<file path="src/rtl/rmap_status_pkg.sv">
// Shared constants for the RMAP status monitor: error codes, register map, block ID.
// Also provides the error-code to sticky-flag mapping helper.
package rmap_status_pkg;

   localparam logic [7:0] ERR_SUCCESS          = 8'd0;
   localparam logic [7:0] ERR_GENERAL          = 8'd1;
   localparam logic [7:0] ERR_UNUSED_TYPE      = 8'd2;
   localparam logic [7:0] ERR_INVALID_KEY      = 8'd3;
   localparam logic [7:0] ERR_INVALID_DATA_CRC = 8'd4;
   localparam logic [7:0] ERR_EARLY_EOP        = 8'd5;
   localparam logic [7:0] ERR_TOO_MUCH_DATA    = 8'd6;
   localparam logic [7:0] ERR_EEP              = 8'd7;
   localparam logic [7:0] ERR_VERIFY_OVERRUN   = 8'd9;
   localparam logic [7:0] ERR_NOT_AUTHORISED   = 8'd10;
   localparam logic [7:0] ERR_RMW_LENGTH       = 8'd11;
   localparam logic [7:0] ERR_INVALID_LOG_ADDR = 8'd12;
   localparam logic [7:0] ERR_OTHER_MIN        = 8'd15;

   localparam logic [2:0] ADDR_WCNT     = 3'd0;
   localparam logic [2:0] ADDR_RCNT     = 3'd1;
   localparam logic [2:0] ADDR_MCNT     = 3'd2;
   localparam logic [2:0] ADDR_ECNT     = 3'd3;
   localparam logic [2:0] ADDR_ERRSTAT  = 3'd4;
   localparam logic [2:0] ADDR_ACNT     = 3'd5;
   localparam logic [2:0] ADDR_LCNT     = 3'd6;
   localparam logic [2:0] ADDR_BLOCK_ID = 3'd7;

   localparam logic [31:0] BLOCK_ID_DEFAULT = 32'h524D_5354;

   // Code 0 sets nothing; codes at or above 15 share the "other" flag.
   function automatic logic [15:0] flagOf(input logic [7:0] code);
      flagOf = '0;
      if (code >= ERR_OTHER_MIN)
         flagOf[15] = 1'b1;
      else if (code != ERR_SUCCESS)
         flagOf[code[3:0]] = 1'b1;
   endfunction

endpackage

</file>
<file path="src/rtl/sat_counter.sv">
// Saturating event counter with synchronous clear.
// A clear coinciding with an increment leaves the counter at 1.
module sat_counter #(
   parameter int W = 16
) (
   input  logic         clk,
   input  logic         rst,
   input  logic         clr,
   input  logic         inc,
   output logic [W-1:0] cnt
);

   always_ff @(posedge clk or posedge rst) begin
      if (rst)
         cnt <= '0;
      else if (clr)
         cnt <= inc ? W'(1) : '0;
      else if (inc && (cnt != '1))
         cnt <= cnt + W'(1);
   end

endmodule

</file>
<file path="src/rtl/rmap_status_monitor.sv">
// RMAP target status monitor: event counters, sticky error flags, irq, read port.
// Define RMAP_STATUS_AUTH_CNT_EN to build the auth-failure counters (addr 5/6).
module rmap_status_monitor
   import rmap_status_pkg::*;
#(
   parameter int          CNT_W    = 16,
   parameter logic [31:0] BLOCK_ID = BLOCK_ID_DEFAULT
) (
   input  logic        clk,
   input  logic        rst,
   input  logic [7:0]  rmapErrorCode,
   input  logic        errorIndication,
   input  logic        writeDataIndication,
   input  logic        readDataIndication,
   input  logic        rmwDataIndication,
   input  logic        addrInvalid,
   input  logic        dataLengthInvalid,
   input  logic [15:0] irq_mask,
   input  logic        rd_en,
   input  logic [2:0]  rd_addr,
   output logic [31:0] rd_data,
   output logic        rd_valid,
   input  logic        clr,
   output logic        irq
);

   logic [CNT_W-1:0] wcnt, rcnt, mcnt, ecnt;
   logic [7:0]       lastErrCode, lastCodeNext;
   logic [15:0]      errFlags, errFlagsNext;
   logic [31:0]      authAddr, authLen, regData;

   sat_counter #(.W(CNT_W)) uWcnt (
      .clk(clk), .rst(rst), .clr(clr),
      .inc(writeDataIndication), .cnt(wcnt));
   sat_counter #(.W(CNT_W)) uRcnt (
      .clk(clk), .rst(rst), .clr(clr),
      .inc(readDataIndication), .cnt(rcnt));
   sat_counter #(.W(CNT_W)) uMcnt (
      .clk(clk), .rst(rst), .clr(clr),
      .inc(rmwDataIndication), .cnt(mcnt));
   sat_counter #(.W(CNT_W)) uEcnt (
      .clk(clk), .rst(rst), .clr(clr),
      .inc(errorIndication), .cnt(ecnt));

`ifdef RMAP_STATUS_AUTH_CNT_EN
   logic [CNT_W-1:0] acnt, lcnt;

   sat_counter #(.W(CNT_W)) uAcnt (
      .clk(clk), .rst(rst), .clr(clr),
      .inc(addrInvalid), .cnt(acnt));
   sat_counter #(.W(CNT_W)) uLcnt (
      .clk(clk), .rst(rst), .clr(clr),
      .inc(dataLengthInvalid), .cnt(lcnt));

   assign authAddr = 32'(acnt);
   assign authLen  = 32'(lcnt);
`else
   logic unusedAuth;

   assign unusedAuth = addrInvalid ^ dataLengthInvalid;
   assign authAddr   = '0;
   assign authLen    = '0;
`endif

   // Clear takes effect first so a coincident error still lands.
   always_comb begin
      errFlagsNext = clr ? '0 : errFlags;
      lastCodeNext = clr ? '0 : lastErrCode;
      if (errorIndication) begin
         errFlagsNext = errFlagsNext | flagOf(rmapErrorCode);
         lastCodeNext = rmapErrorCode;
      end
   end

   always_comb begin
      regData = '0;
      unique case (rd_addr)
         ADDR_WCNT:     regData = 32'(wcnt);
         ADDR_RCNT:     regData = 32'(rcnt);
         ADDR_MCNT:     regData = 32'(mcnt);
         ADDR_ECNT:     regData = 32'(ecnt);
         ADDR_ERRSTAT:  regData = {8'h0, lastErrCode, errFlags};
         ADDR_ACNT:     regData = authAddr;
         ADDR_LCNT:     regData = authLen;
         ADDR_BLOCK_ID: regData = BLOCK_ID;
      endcase
   end

   always_ff @(posedge clk or posedge rst) begin
      if (rst) begin
         lastErrCode <= '0;
         errFlags    <= '0;
         irq         <= 1'b0;
         rd_valid    <= 1'b0;
         rd_data     <= '0;
      end else begin
         lastErrCode <= lastCodeNext;
         errFlags    <= errFlagsNext;
         irq         <= |(errFlagsNext & irq_mask);
         rd_valid    <= rd_en;
         if (rd_en)
            rd_data <= regData;
      end
   end

endmodule

</file>
<file path="config.mk">
export PLATFORM = ihp-sg13g2
export DESIGN_NAME = rmap_status_monitor
export DESIGN_NICKNAME = d
export VERILOG_FILES = /design/src/rtl/rmap_status_pkg.sv /design/src/rtl/sat_counter.sv /design/src/rtl/rmap_status_monitor.sv
export SDC_FILE = /design/constraint.sdc
export NUM_CORES = 1
export LEC_CHECK = 0
export BUFFER_PORTS_ARGS = -buffer_cell sg13g2_buf_2
export CAP_MARGIN = 30
export CELL_PAD_IN_SITES_DETAIL_PLACEMENT = 1
export CELL_PAD_IN_SITES_GLOBAL_PLACEMENT = 1
export CORE_UTILIZATION = 51
export CTS_CLUSTER_SIZE = 6
export DETAILED_ROUTE_END_ITERATION = 12
export PLACE_DENSITY_LB_ADDON = 0.3
export REMOVE_ABC_BUFFERS = 1
export SYNTH_ARGS = -nofsm -noshare
export SYNTH_HDL_FRONTEND = slang
export SYNTH_SLANG_ARGS = --single-unit
export TNS_END_PERCENT = 10
</file>
<file path="constraint.sdc">
create_clock -name clk -period 7.8 [get_ports clk]
set_clock_uncertainty 0.1 [all_clocks]
set_input_delay 0.78 -clock clk [delete_from_list [all_inputs] [get_ports clk]]
set_output_delay 0.78 -clock clk [all_outputs]
set_load 0.01 [all_outputs]
</file>
==> impl_metrics.env, run 1 <==
export IMPL_fmax_mhz=550
export IMPL_drv_fanout=1
export IMPL_die_h_um=183
export IMPL_cts_tree="done"
export IMPL_rows=38
export IMPL_cts_resized=0
export IMPL_wl_mm=26.7
export IMPL_cts_htree_levels=5
export IMPL_finalCritPeriodShare=0.233
export IMPL_rsz0062_at_grt="false"
export IMPL_clk_latency_ns=0.36
export IMPL_finalSetupViolations=0
export IMPL_hold_start="rd_data[19]$_DFFE_PP0P_"
export IMPL_violations="max-fanout violations"
export IMPL_portBuffers=63
export IMPL_drc=0
export IMPL_layout_common_cells="dfrbpq_1, nor2_1, buf_2, buf_1, a21oi_1"
export IMPL_num_vias=5598
export IMPL_synth_distinct_cells=33
export IMPL_r2r_start="uWcnt.cnt[7]$_DFFE_PP0P_"
export IMPL_antenna_found_initial=0
export IMPL_drtAntennaViolNets=0
export IMPL_status="finished with violations"
export IMPL_path_max_fanout=8
export IMPL_grt_max_degree=17
export IMPL_cts_hold_buf=0
export IMPL_cp_start_kind="input pin"
export IMPL_cts_setup_buffers=0
export IMPL_place_gp_congestion=0.454
export IMPL_dieArea_um2=33700
export IMPL_diodes=0
export IMPL_stdcell_count=810
export IMPL_path_class="in -> async"
export IMPL_drive_above_1_share=0.147
export IMPL_hold_viol=0
export IMPL_slew_viol_final=0
export IMPL_via_per_inst=6.91
export IMPL_arrival_ns=1.90
export IMPL_max_vdd_ir_drop_mv=1.90
export IMPL_cp_startpoint="rst"
export IMPL_start_util=0.529
export IMPL_synthCells=675
export IMPL_placed_cells=748
export IMPL_cts_sinks=115
export IMPL_cts_buffer_depth=3
export IMPL_slew_limit_headroom=0.866
export IMPL_drtIter0Drc=440
export IMPL_track_usage=0.108
export IMPL_drt_metal2_wl_mm=14.7
export IMPL_die_x_um=183
export IMPL_wl_metal3_mm=10.6
export IMPL_wl_metal4_mm=1.34
export IMPL_clk_pin_slew_worst_paths_ns=0.02
export IMPL_overflow=0
export IMPL_critPathRequiredTime_ns=7.88
export IMPL_n_tap_cell=0
export IMPL_dpl_hpwl_mm=19.1
export IMPL_finalPower_mw=1.77
export IMPL_power_density_nw_per_um2=132
export IMPL_grt_pass1_vias=5775
export IMPL_dr_pass1_iters=4
export IMPL_synth_main_ff_cell="dfrbpq_1"
export IMPL_grt_pass1_wl_mm=41.6
export IMPL_tns_ns=0
export IMPL_syn_avg_cell_area_um2=16.7
export IMPL_wl_per_cell_um=32.9
export IMPL_ys_seq_elements=115
export IMPL_highest_layer="Metal5"
export IMPL_yosys_warnings=1
export IMPL_root_buffer="buf_8"
export IMPL_max_cap_violations=0
export IMPL_yosysSeqAreaShare=0.501
export IMPL_worst_slew_pin_slew_ns=0.337
export IMPL_hp_class="reg -> reg"
export IMPL_end_kind="asynchronous set/reset pin"
export IMPL_design_core_area_um2=21200
export IMPL_nets=836
export IMPL_netlist_area_um2=11200
export IMPL_ios=71
export IMPL_area_delta_synth_final_pct=19.4
export IMPL_p_leak_nw=492
export IMPL_period_minus_slack_ns=1.82
export IMPL_cts_made_buffers=49
export IMPL_layout_commonest_cell="dfrbpq_1"
==> where the power goes <==
part / switching, mW / internal, mW
sequential: 0.00963 / 0.818
combinational: 0.0484 / 0.0319
clock: 0.251 / 0.612
==> worst paths after layout <==
kind	to	slack (ns)	cells after the start
setup / recovery	uEcnt.cnt[6]$_DFFE_PP0P_	5.98	6
hold / removal	rd_data[19]$_DFFE_PP0P_	0.19	2
setup reg to reg	uWcnt.cnt[3]$_DFFE_PP0P_	6.14	6
hold reg to reg	rd_data[19]$_DFFE_PP0P_	0.19	2
max in group clk	rd_data[8]$_DFFE_PP0P_	6.03	6
min in group asynchronous	rd_data[21]$_DFFE_PP0P_	0.57	2
==> worst max-delay path, cell delays in order <==
cell and delay [ns]:
buf_2 0.06, inv_1 0.07, buf_1 0.20, buf_1 0.25, buf_1 0.26, buf_1 0.27
==> cells by family after synthesis <==
group,synth area share
XOR/XNOR,0.0362
multiplexers,0.0646
other,0.000646
buffers and inverters,0.0521
flip-flops,0.501
AND/OR/NAND/NOR,0.219
AO/OA/AOI/OAI,0.127
==> cell type report <==
cell class              instances  area (um2)
multi-input cells             474        5020
fillers                      1316        7810
inverters                      36         196
clock buffers                  49        1500
tie cells                       5        36.3
repair buffers                118         971
clock inverters                13        70.8
flip-flops and latches        115        5630
==> cells in the mapped netlist (3+ instances only) <==
| cell | instances | area [um2] |
|---|---|---|
| dfrbpq_1 | 115 | 5630 |
| and3_1 | 5 | 63.5 |
| or2_1 | 4 | 36.3 |
| xnor2_1 | 24 | 348 |
| nor3_1 | 21 | 191 |
| nand2_1 | 40 | 290 |
| nor2b_1 | 10 | 90.7 |
| nor4_2 | 3 | 65.3 |
| or3_1 | 5 | 63.5 |
| a21oi_1 | 54 | 490 |
| nand4_1 | 20 | 218 |
| nand3_1 | 30 | 272 |
| nor4_1 | 6 | 65.3 |
| nand2b_1 | 11 | 99.8 |
| a22oi_1 | 30 | 325 |
| a221oi_1 | 3 | 43.5 |
| inv_1 | 36 | 196 |
| mux4_1 | 10 | 381 |
| o21ai_1 | 51 | 463 |
| a21o_1 | 8 | 102 |
| and4_1 | 7 | 102 |
| nor2_1 | 66 | 479 |
| xor2_1 | 4 | 58.1 |
| mux2_1 | 19 | 345 |
| buf_1 | 41 | 298 |
| nor3_2 | 3 | 49.0 |
| and2_1 | 37 | 336 |
| buf_2 | 6 | 54.4 |
==> registers in the layout, indices dropped and copies added (netlist names) <==
signal and flops:
irq 1, rd_data 25, uEcnt.cnt 16, uMcnt.cnt 16, uRcnt.cnt 16, errFlags 16, lastErrCode 8, uWcnt.cnt 16
rd_valid 1
==> per-stage QoR <==
step                setup slack (ns)  hold slack, ns   util  cell area [um2]
finish                          5.98           0.190  0.632            13400
global route                    5.91           0.213  0.632            13400
CTS                             5.97           0.191  0.632            13400
detailed placement              5.61           0.183  0.558            11900
global placement                5.67           0.179  0.558            11900
floorplan                       4.74           0.163      -            10900
==> routing by layer <==
metal	vias to the layer above	global-route usage
Metal1	2726	-
Metal2	2685	0.293
Metal3	185	0.148
Metal4	2	0.00866
Metal5	-	0
Power figures use the tool's default switching activity.
==> run 2: changes to the inputs <==
--- a/config.mk
+++ b/config.mk
@@ -9,7 +9,7 @@
 export CAP_MARGIN = 30
 export CELL_PAD_IN_SITES_DETAIL_PLACEMENT = 1
 export CELL_PAD_IN_SITES_GLOBAL_PLACEMENT = 1
-export CORE_UTILIZATION = 51
+export CORE_UTILIZATION = 43
 export CTS_CLUSTER_SIZE = 6
 export DETAILED_ROUTE_END_ITERATION = 12
 export PLACE_DENSITY_LB_ADDON = 0.3
==> constraint.sdc (replaced) <==
create_clock -name clk -period 1.6 [get_ports clk]
set_clock_uncertainty 0.1 [all_clocks]
set_input_delay 0.16 -clock clk [delete_from_list [all_inputs] [get_ports clk]]
set_output_delay 0.16 -clock clk [all_outputs]
set_load 0.01 [all_outputs]
==> impl_metrics.env, run 2 (synthesized netlist as in run 1, its figures left out) <==
export IMPL_slew_viol_final=0
export IMPL_die_h_um=197
export IMPL_status="finished with violations"
export IMPL_metal2_usage=0.248
export IMPL_die_x_um=197
export IMPL_end_kind="register"
export IMPL_slew_limit_headroom=0.888
export IMPL_max_vdd_ir_drop_mv=7.90
export IMPL_cts_sinks=115
export IMPL_cts_htree_levels=5
export IMPL_cp_start_kind="input pin"
export IMPL_wl_per_cell_um=31.0
export IMPL_drc=0
export IMPL_via_per_inst=6.43
export IMPL_num_vias=5513
export IMPL_nets=883
export IMPL_use_metal4=0.000917
export IMPL_dpl_cell_area_um2=12100
export IMPL_root_buffer="buf_8"
export IMPL_grt_pass1_vias=5822
export IMPL_layout_common_cells="dfrbpq_1, buf_2, buf_1, nor2_1, a21oi_1"
export IMPL_cts_made_buffers=49
export IMPL_wl_metal3_mm=11.3
export IMPL_busiest_layer="Metal2"
export IMPL_multi_input_area_um2=5020
export IMPL_tns_ns=0
export IMPL_design_core_area_um2=25600
export IMPL_diodes=0
export IMPL_n_fill_cell=1662
export IMPL_area_delta_synth_final_pct=24.4
export IMPL_max_cap_violations=0
export IMPL_ios=71
export IMPL_violations="max-fanout violations"
export IMPL_worst_slew_pin_slew_ns=0.281
export IMPL_path_max_fanout=4
export IMPL_hold_start="irq_mask[3]"
export IMPL_dpl_hpwl_mm=19.8
export IMPL_dieArea_um2=38700
export IMPL_cts_tree="done"
export IMPL_clk_latency_ns=0.37
export IMPL_drt_metal2_wl_mm=14.3
export IMPL_n_tap_cell=0
export IMPL_path_class="in -> reg"
export IMPL_regMostFlops="rd_data"
export IMPL_start_util=0.439
export IMPL_cts_buffer_depth=3
export IMPL_largest_register_ffs=25
export IMPL_fin_ws_ns=0.124
export IMPL_drtAntennaViolNets=0
export IMPL_finalSetupViolations=0
export IMPL_grtUsagemetal3=0.138
export IMPL_holdWs_ns=0.0493
export IMPL_drive_above_1_share=0.158
export IMPL_wl_metal4_um=900
export IMPL_r2r_start="uWcnt.cnt[0]$_DFFE_PP0P_"
export IMPL_overflow=0
export IMPL_cp_startpoint="rmapErrorCode[6]"
export IMPL_arrival_ns=1.63
export IMPL_wl_mm=26.6
export IMPL_rsz0062_at_grt="false"
export IMPL_layout_commonest_cell="dfrbpq_1"
export IMPL_grt_pass1_wl_mm=41.6
export IMPL_dr_pass1_iters=4
export IMPL_antenna_found_initial=0
export IMPL_drtIter0Drc=352
export IMPL_track_usage=0.0936
export IMPL_hp_class="in -> reg"
export IMPL_portBuffers=63
export IMPL_stdcell_area_um2=14000
export IMPL_rows=42
export IMPL_fmax_mhz=678
export IMPL_drv_fanout=1
export IMPL_finalCritPeriodShare=0.922
export IMPL_p_leak_nw=737
export IMPL_grt_max_degree=17
export IMPL_power_density_nw_per_um2=618
export IMPL_clk_pin_slew_worst_paths_ns=0.02
export IMPL_critPathRequiredTime_ns=1.75
export IMPL_regArea_um2=5630
export IMPL_period_minus_slack_ns=1.48
export IMPL_post_place_ws_ns=0.192
export IMPL_hold_viol=0
export IMPL_place_gp_congestion=0.505
run 2: changes by cell type in the layout (fill, tap and decap cells not counted), sizes merged:
cell and change:
dlygate4sd3 +19, buf +28
run 2: power by group:
part           total (mW)  switching [mW]  internal [mW]
Clock                4.18            1.20           2.98
Sequential           4.04          0.0471           3.99
Combinational       0.427           0.235          0.191
Total                8.64            1.48           7.16
run 2: path summary, 6_finish.rpt:
path | endpoint | slack (ns) | cells past startpoint
max | errFlags[7]$_DFF_PP0_ | 0.12 | 7
min | irq$_DFF_PP0_ | 0.05 | 5
max reg2reg | uWcnt.cnt[12]$_DFFE_PP0P_ | 0.16 | 6
min reg2reg | lastErrCode[3]$_DFFE_PP0P_ | 0.19 | 2
max in group asynchronous | uRcnt.cnt[7]$_DFFE_PP0P_ | 0.84 | 4
min in group asynchronous | rd_data[20]$_DFFE_PP0P_ | 0.11 | 2
run 2: area by class of cell:
class / instances / share of cell area
Clock buffer: 49 / 0.108
Clock inverter: 13 / 0.00506
Inverter: 36 / 0.0140
Multi-Input combinational cell: 474 / 0.358
Sequential cell: 115 / 0.403
Tie cell: 5 / 0.00259
Timing Repair Buffer: 165 / 0.110
run 2: critical path: stages:
cell and delay (ns):
dlygate4sd3_1 0.37, buf_2 0.10, nor4_2 0.21, and2_1 0.15, nand2_1 0.14, o21ai_1 0.11
dlygate4sd3_1 0.38
run 2: timing repair:
action	4_1_cts	5_1_grt
endpoints found under the hold margin	34	0
hold buffers	19	0
setup buffers	0	2
setup endpoints to repair	0	2
resized for setup	0	1
run 2: through the flow:
step                       util  instances  power, mW
after global placement    0.472        774       4.45
after detailed placement  0.472        774       4.46
after global routing      0.546        857       8.89
after CTS                 0.546        855       8.68
final                     0.546        857       8.64
after floorplan               -        630       4.25
run 2: metal layers:
metal / vias to the layer above / part of all wire
Metal3: 103 / 0.42
Metal2: 2583 / 0.54
Metal4: 2 / 0.034
Metal5: - / 0.0016
Metal1: 2825 / -
==> run 3: changes to the inputs <==
--- a/config.mk
+++ b/config.mk
@@ -5,11 +5,12 @@
 export SDC_FILE = /design/constraint.sdc
 export NUM_CORES = 1
 export LEC_CHECK = 0
+export ABC_AREA = 1
 export BUFFER_PORTS_ARGS = -buffer_cell sg13g2_buf_2
 export CAP_MARGIN = 30
 export CELL_PAD_IN_SITES_DETAIL_PLACEMENT = 1
 export CELL_PAD_IN_SITES_GLOBAL_PLACEMENT = 1
-export CORE_UTILIZATION = 43
+export CORE_UTILIZATION = 42
 export CTS_CLUSTER_SIZE = 6
 export DETAILED_ROUTE_END_ITERATION = 12
 export PLACE_DENSITY_LB_ADDON = 0.3
==> impl_metrics.env, run 3 <==
export IMPL_status="finished with violations"
export IMPL_violations="max-fanout violations, negative setup slack"
export IMPL_tns_ns=-8.95
export IMPL_synthCells=804
export IMPL_root_buffer="buf_8"
export IMPL_clk_latency_ns=0.37
export IMPL_wl_per_cell_um=29.4
export IMPL_place_gp_congestion=0.503
export IMPL_rsz0062_at_grt="true"
export IMPL_wl_metal3_mm=12.5
export IMPL_clk_pin_slew_worst_paths_ns=0.02
export IMPL_worst_slew_pin_slew_ns=0.356
export IMPL_slew_viol_final=0
export IMPL_wl_metal4_mm=1.15
export IMPL_dr_pass1_iters=4
export IMPL_placed_cells=968
export IMPL_end_kind="register"
export IMPL_layout_commonest_cell="nand2_1"
export IMPL_design_core_area_um2=26800
export IMPL_drt_metal2_wl_mm=18.2
export IMPL_die_x_um=200
export IMPL_fin_ws_ns=-0.273
export IMPL_area_delta_synth_final_pct=33.4
export IMPL_power_density_nw_per_um2=573
export IMPL_synth_area_leaders="dfrbpq_1, nand2_1, inv_1"
export IMPL_drtIter0Drc=468
export IMPL_yosysSeqAreaShare=0.492
export IMPL_synth_top_cells_by_count="nand2_1, dfrbpq_1, inv_1, nand3_1, o21ai_1"
export IMPL_num_vias=6586
export IMPL_wl_mm=31.8
export IMPL_largest_register_ffs=25
export IMPL_ios=71
export IMPL_path_class="reg -> reg"
export IMPL_cts_buffer_depth=3
export IMPL_track_usage=0.108
export IMPL_regMostFlops="rd_data"
export IMPL_path_max_fanout=4
export IMPL_die_h_um=200
export IMPL_synth_main_ff_cell="dfrbpq_1"
export IMPL_drive_above_1_share=0.200
export IMPL_p_leak_nw=704
export IMPL_n_tap_cell=0
export IMPL_dieArea_um2=40000
export IMPL_diodes=0
export IMPL_finalPower_mw=8.76
export IMPL_cp_start_kind="register"
export IMPL_critPathRequiredTime_ns=1.75
export IMPL_nets=1110
export IMPL_post_place_ws_ns=-0.232
export IMPL_layout_common_cells="nand2_1, buf_1, inv_1, dfrbpq_1, buf_2"
export IMPL_start_util=0.428
export IMPL_period_minus_slack_ns=1.87
export IMPL_max_cap_violations=0
export IMPL_slew_limit_headroom=0.858
export IMPL_grt_pass1_wl_mm=49.3
export IMPL_ff2ff_setup_slack_ns=-0.27
export IMPL_grt_pass1_vias=6996
export IMPL_cts_tree="done"
export IMPL_drc=0
export IMPL_antenna_found_initial=0
export IMPL_utilization=0.571
export IMPL_arrival_ns=2.02
export IMPL_cts_made_buffers=49
export IMPL_fmax_mhz=534
export IMPL_finalSetupViolations=62
export IMPL_drtAntennaViolNets=0
export IMPL_cts_htree_levels=5
export IMPL_portBuffers=63
export IMPL_grt_max_degree=17
export IMPL_via_per_inst=6.08
export IMPL_syn_avg_cell_area_um2=14.2
export IMPL_stdcell_count=1084
export IMPL_hold_viol=0
export IMPL_post_synth_top_area_cell="dfrbpq_1"
export IMPL_synth_distinct_cells=27
export IMPL_rows=43
export IMPL_synth_most_common_cell="nand2_1"
export IMPL_drv_fanout=1
export IMPL_yosys_warnings=1
export IMPL_overflow=0
export IMPL_dpl_hpwl_mm=23.4
export IMPL_max_vdd_ir_drop_mv=23.0
export IMPL_hp_class="in -> reg"
export IMPL_netlist_area_um2=11400
export IMPL_finalCritPeriodShare=1.17
export IMPL_ys_seq_elements=115
export IMPL_cts_sinks=115
export IMPL_synth_top_area_frac=0.492
-- run 3: changes by cell type in the layout (fill, tap and decap cells not counted), moves of 13 or more --
| cell | before | now |
|---|---|---|
| mux2_1 | 19 | 0 |
| inv_1 | 49 | 124 |
| nand3_1 | 30 | 56 |
| a221oi_1 | 3 | 16 |
| buf_1 | 67 | 133 |
| nand2_2 | 0 | 30 |
| nor2_1 | 66 | 43 |
| nand2_1 | 40 | 156 |
| a21oi_1 | 54 | 34 |
| and2_1 | 37 | 3 |
-- run 3: power breakdown --
| group | total [mW] | internal, mW | switching, mW |
|---|---|---|---|
| clock network | 4.19 | 2.98 | 1.20 |
| logic | 0.524 | 0.212 | 0.312 |
| registers | 4.05 | 4.01 | 0.0376 |
-- run 3: final cells by class --
class,instances,area (um2)
clock buffer,49,1500
clock inverter,13,70.8
fill,1836,11500
inverter,115,633
multi-input combinational,525,4890
sequential,115,5650
tie,5,36.3
timing repair buffer,262,2490
-- run 3: metrics by stage --
stage / area, um2 / hold slack (ns)
6_report: 15300 / 0.0140
5_1_grt: 15300 / 0.0249
4_1_cts: 15100 / 0.00137
3_5_place_dp: 12700 / 0.183
3_3_place_gp: 12700 / 0.171
2_1_floorplan: 11000 / 0.0922
-- run 3: critical path, cell delays in order, from the launching register on --
cell and delay [ns]:
dfrbpq_2 0.19, nand2_2 0.06, nor3_2 0.13, nand4_1 0.17
nor3_2 0.13, nand4_1 0.15, buf_2 0.12, nor3_2 0.10
nand3_1 0.15, buf_2 0.12, nand2_2 0.09, buf_8 0.10
nand3_1 0.08, nand2_1 0.06
-- run 3: kinds of logic after synthesis --
| family | after synthesis | synth area share |
|---|---|---|
| AO/OA/AOI/OAI | 131 | 0.116 |
| other | 1 | 0.000634 |
| buffers and inverters | 163 | 0.0938 |
| AND/OR/NAND/NOR | 379 | 0.279 |
| flip-flops | 115 | 0.492 |
| XOR/XNOR | 15 | 0.0190 |
-- run 3: worst paths after layout --
| path | from | end | cells past startpoint |
|---|---|---|---|
| min reg2reg | errFlags[0]$_DFF_PP0_ | errFlags[0]$_DFF_PP0_ | 1 |
| max in group asynchronous | rst | uMcnt.cnt[3]$_DFFE_PP0P_ | 4 |
| min in group asynchronous | rst | errFlags[14]$_DFF_PP0_ | 2 |
| max reg2reg | uRcnt.cnt[0]$_DFFE_PP0P_ | uRcnt.cnt[2]$_DFFE_PP0P_ | 13 |
| min | irq_mask[5] | irq$_DFF_PP0_ | 5 |
| max | uRcnt.cnt[0]$_DFFE_PP0P_ | uRcnt.cnt[2]$_DFFE_PP0P_ | 13 |
-- run 3: repair_timing --
action                                  4_1_cts  5_1_grt
hold endpoints to repair                     33        0
hold buffers                                 29        0
resized for setup                            36       30
pin swaps                                     8       10
endpoints found under the setup margin       61       65
setup buffers                                22        4
-- run 3: routing by layer --
| metal | GRT usage | share of wire | vias to the layer above |
|---|---|---|---|
| Metal1 | - | - | 3309 |
| Metal2 | 0.290 | 0.57 | 3130 |
| Metal3 | 0.152 | 0.39 | 147 |
| Metal4 | 0.00653 | 0.036 | 0 |
| Metal5 | 0 | 0 | - |
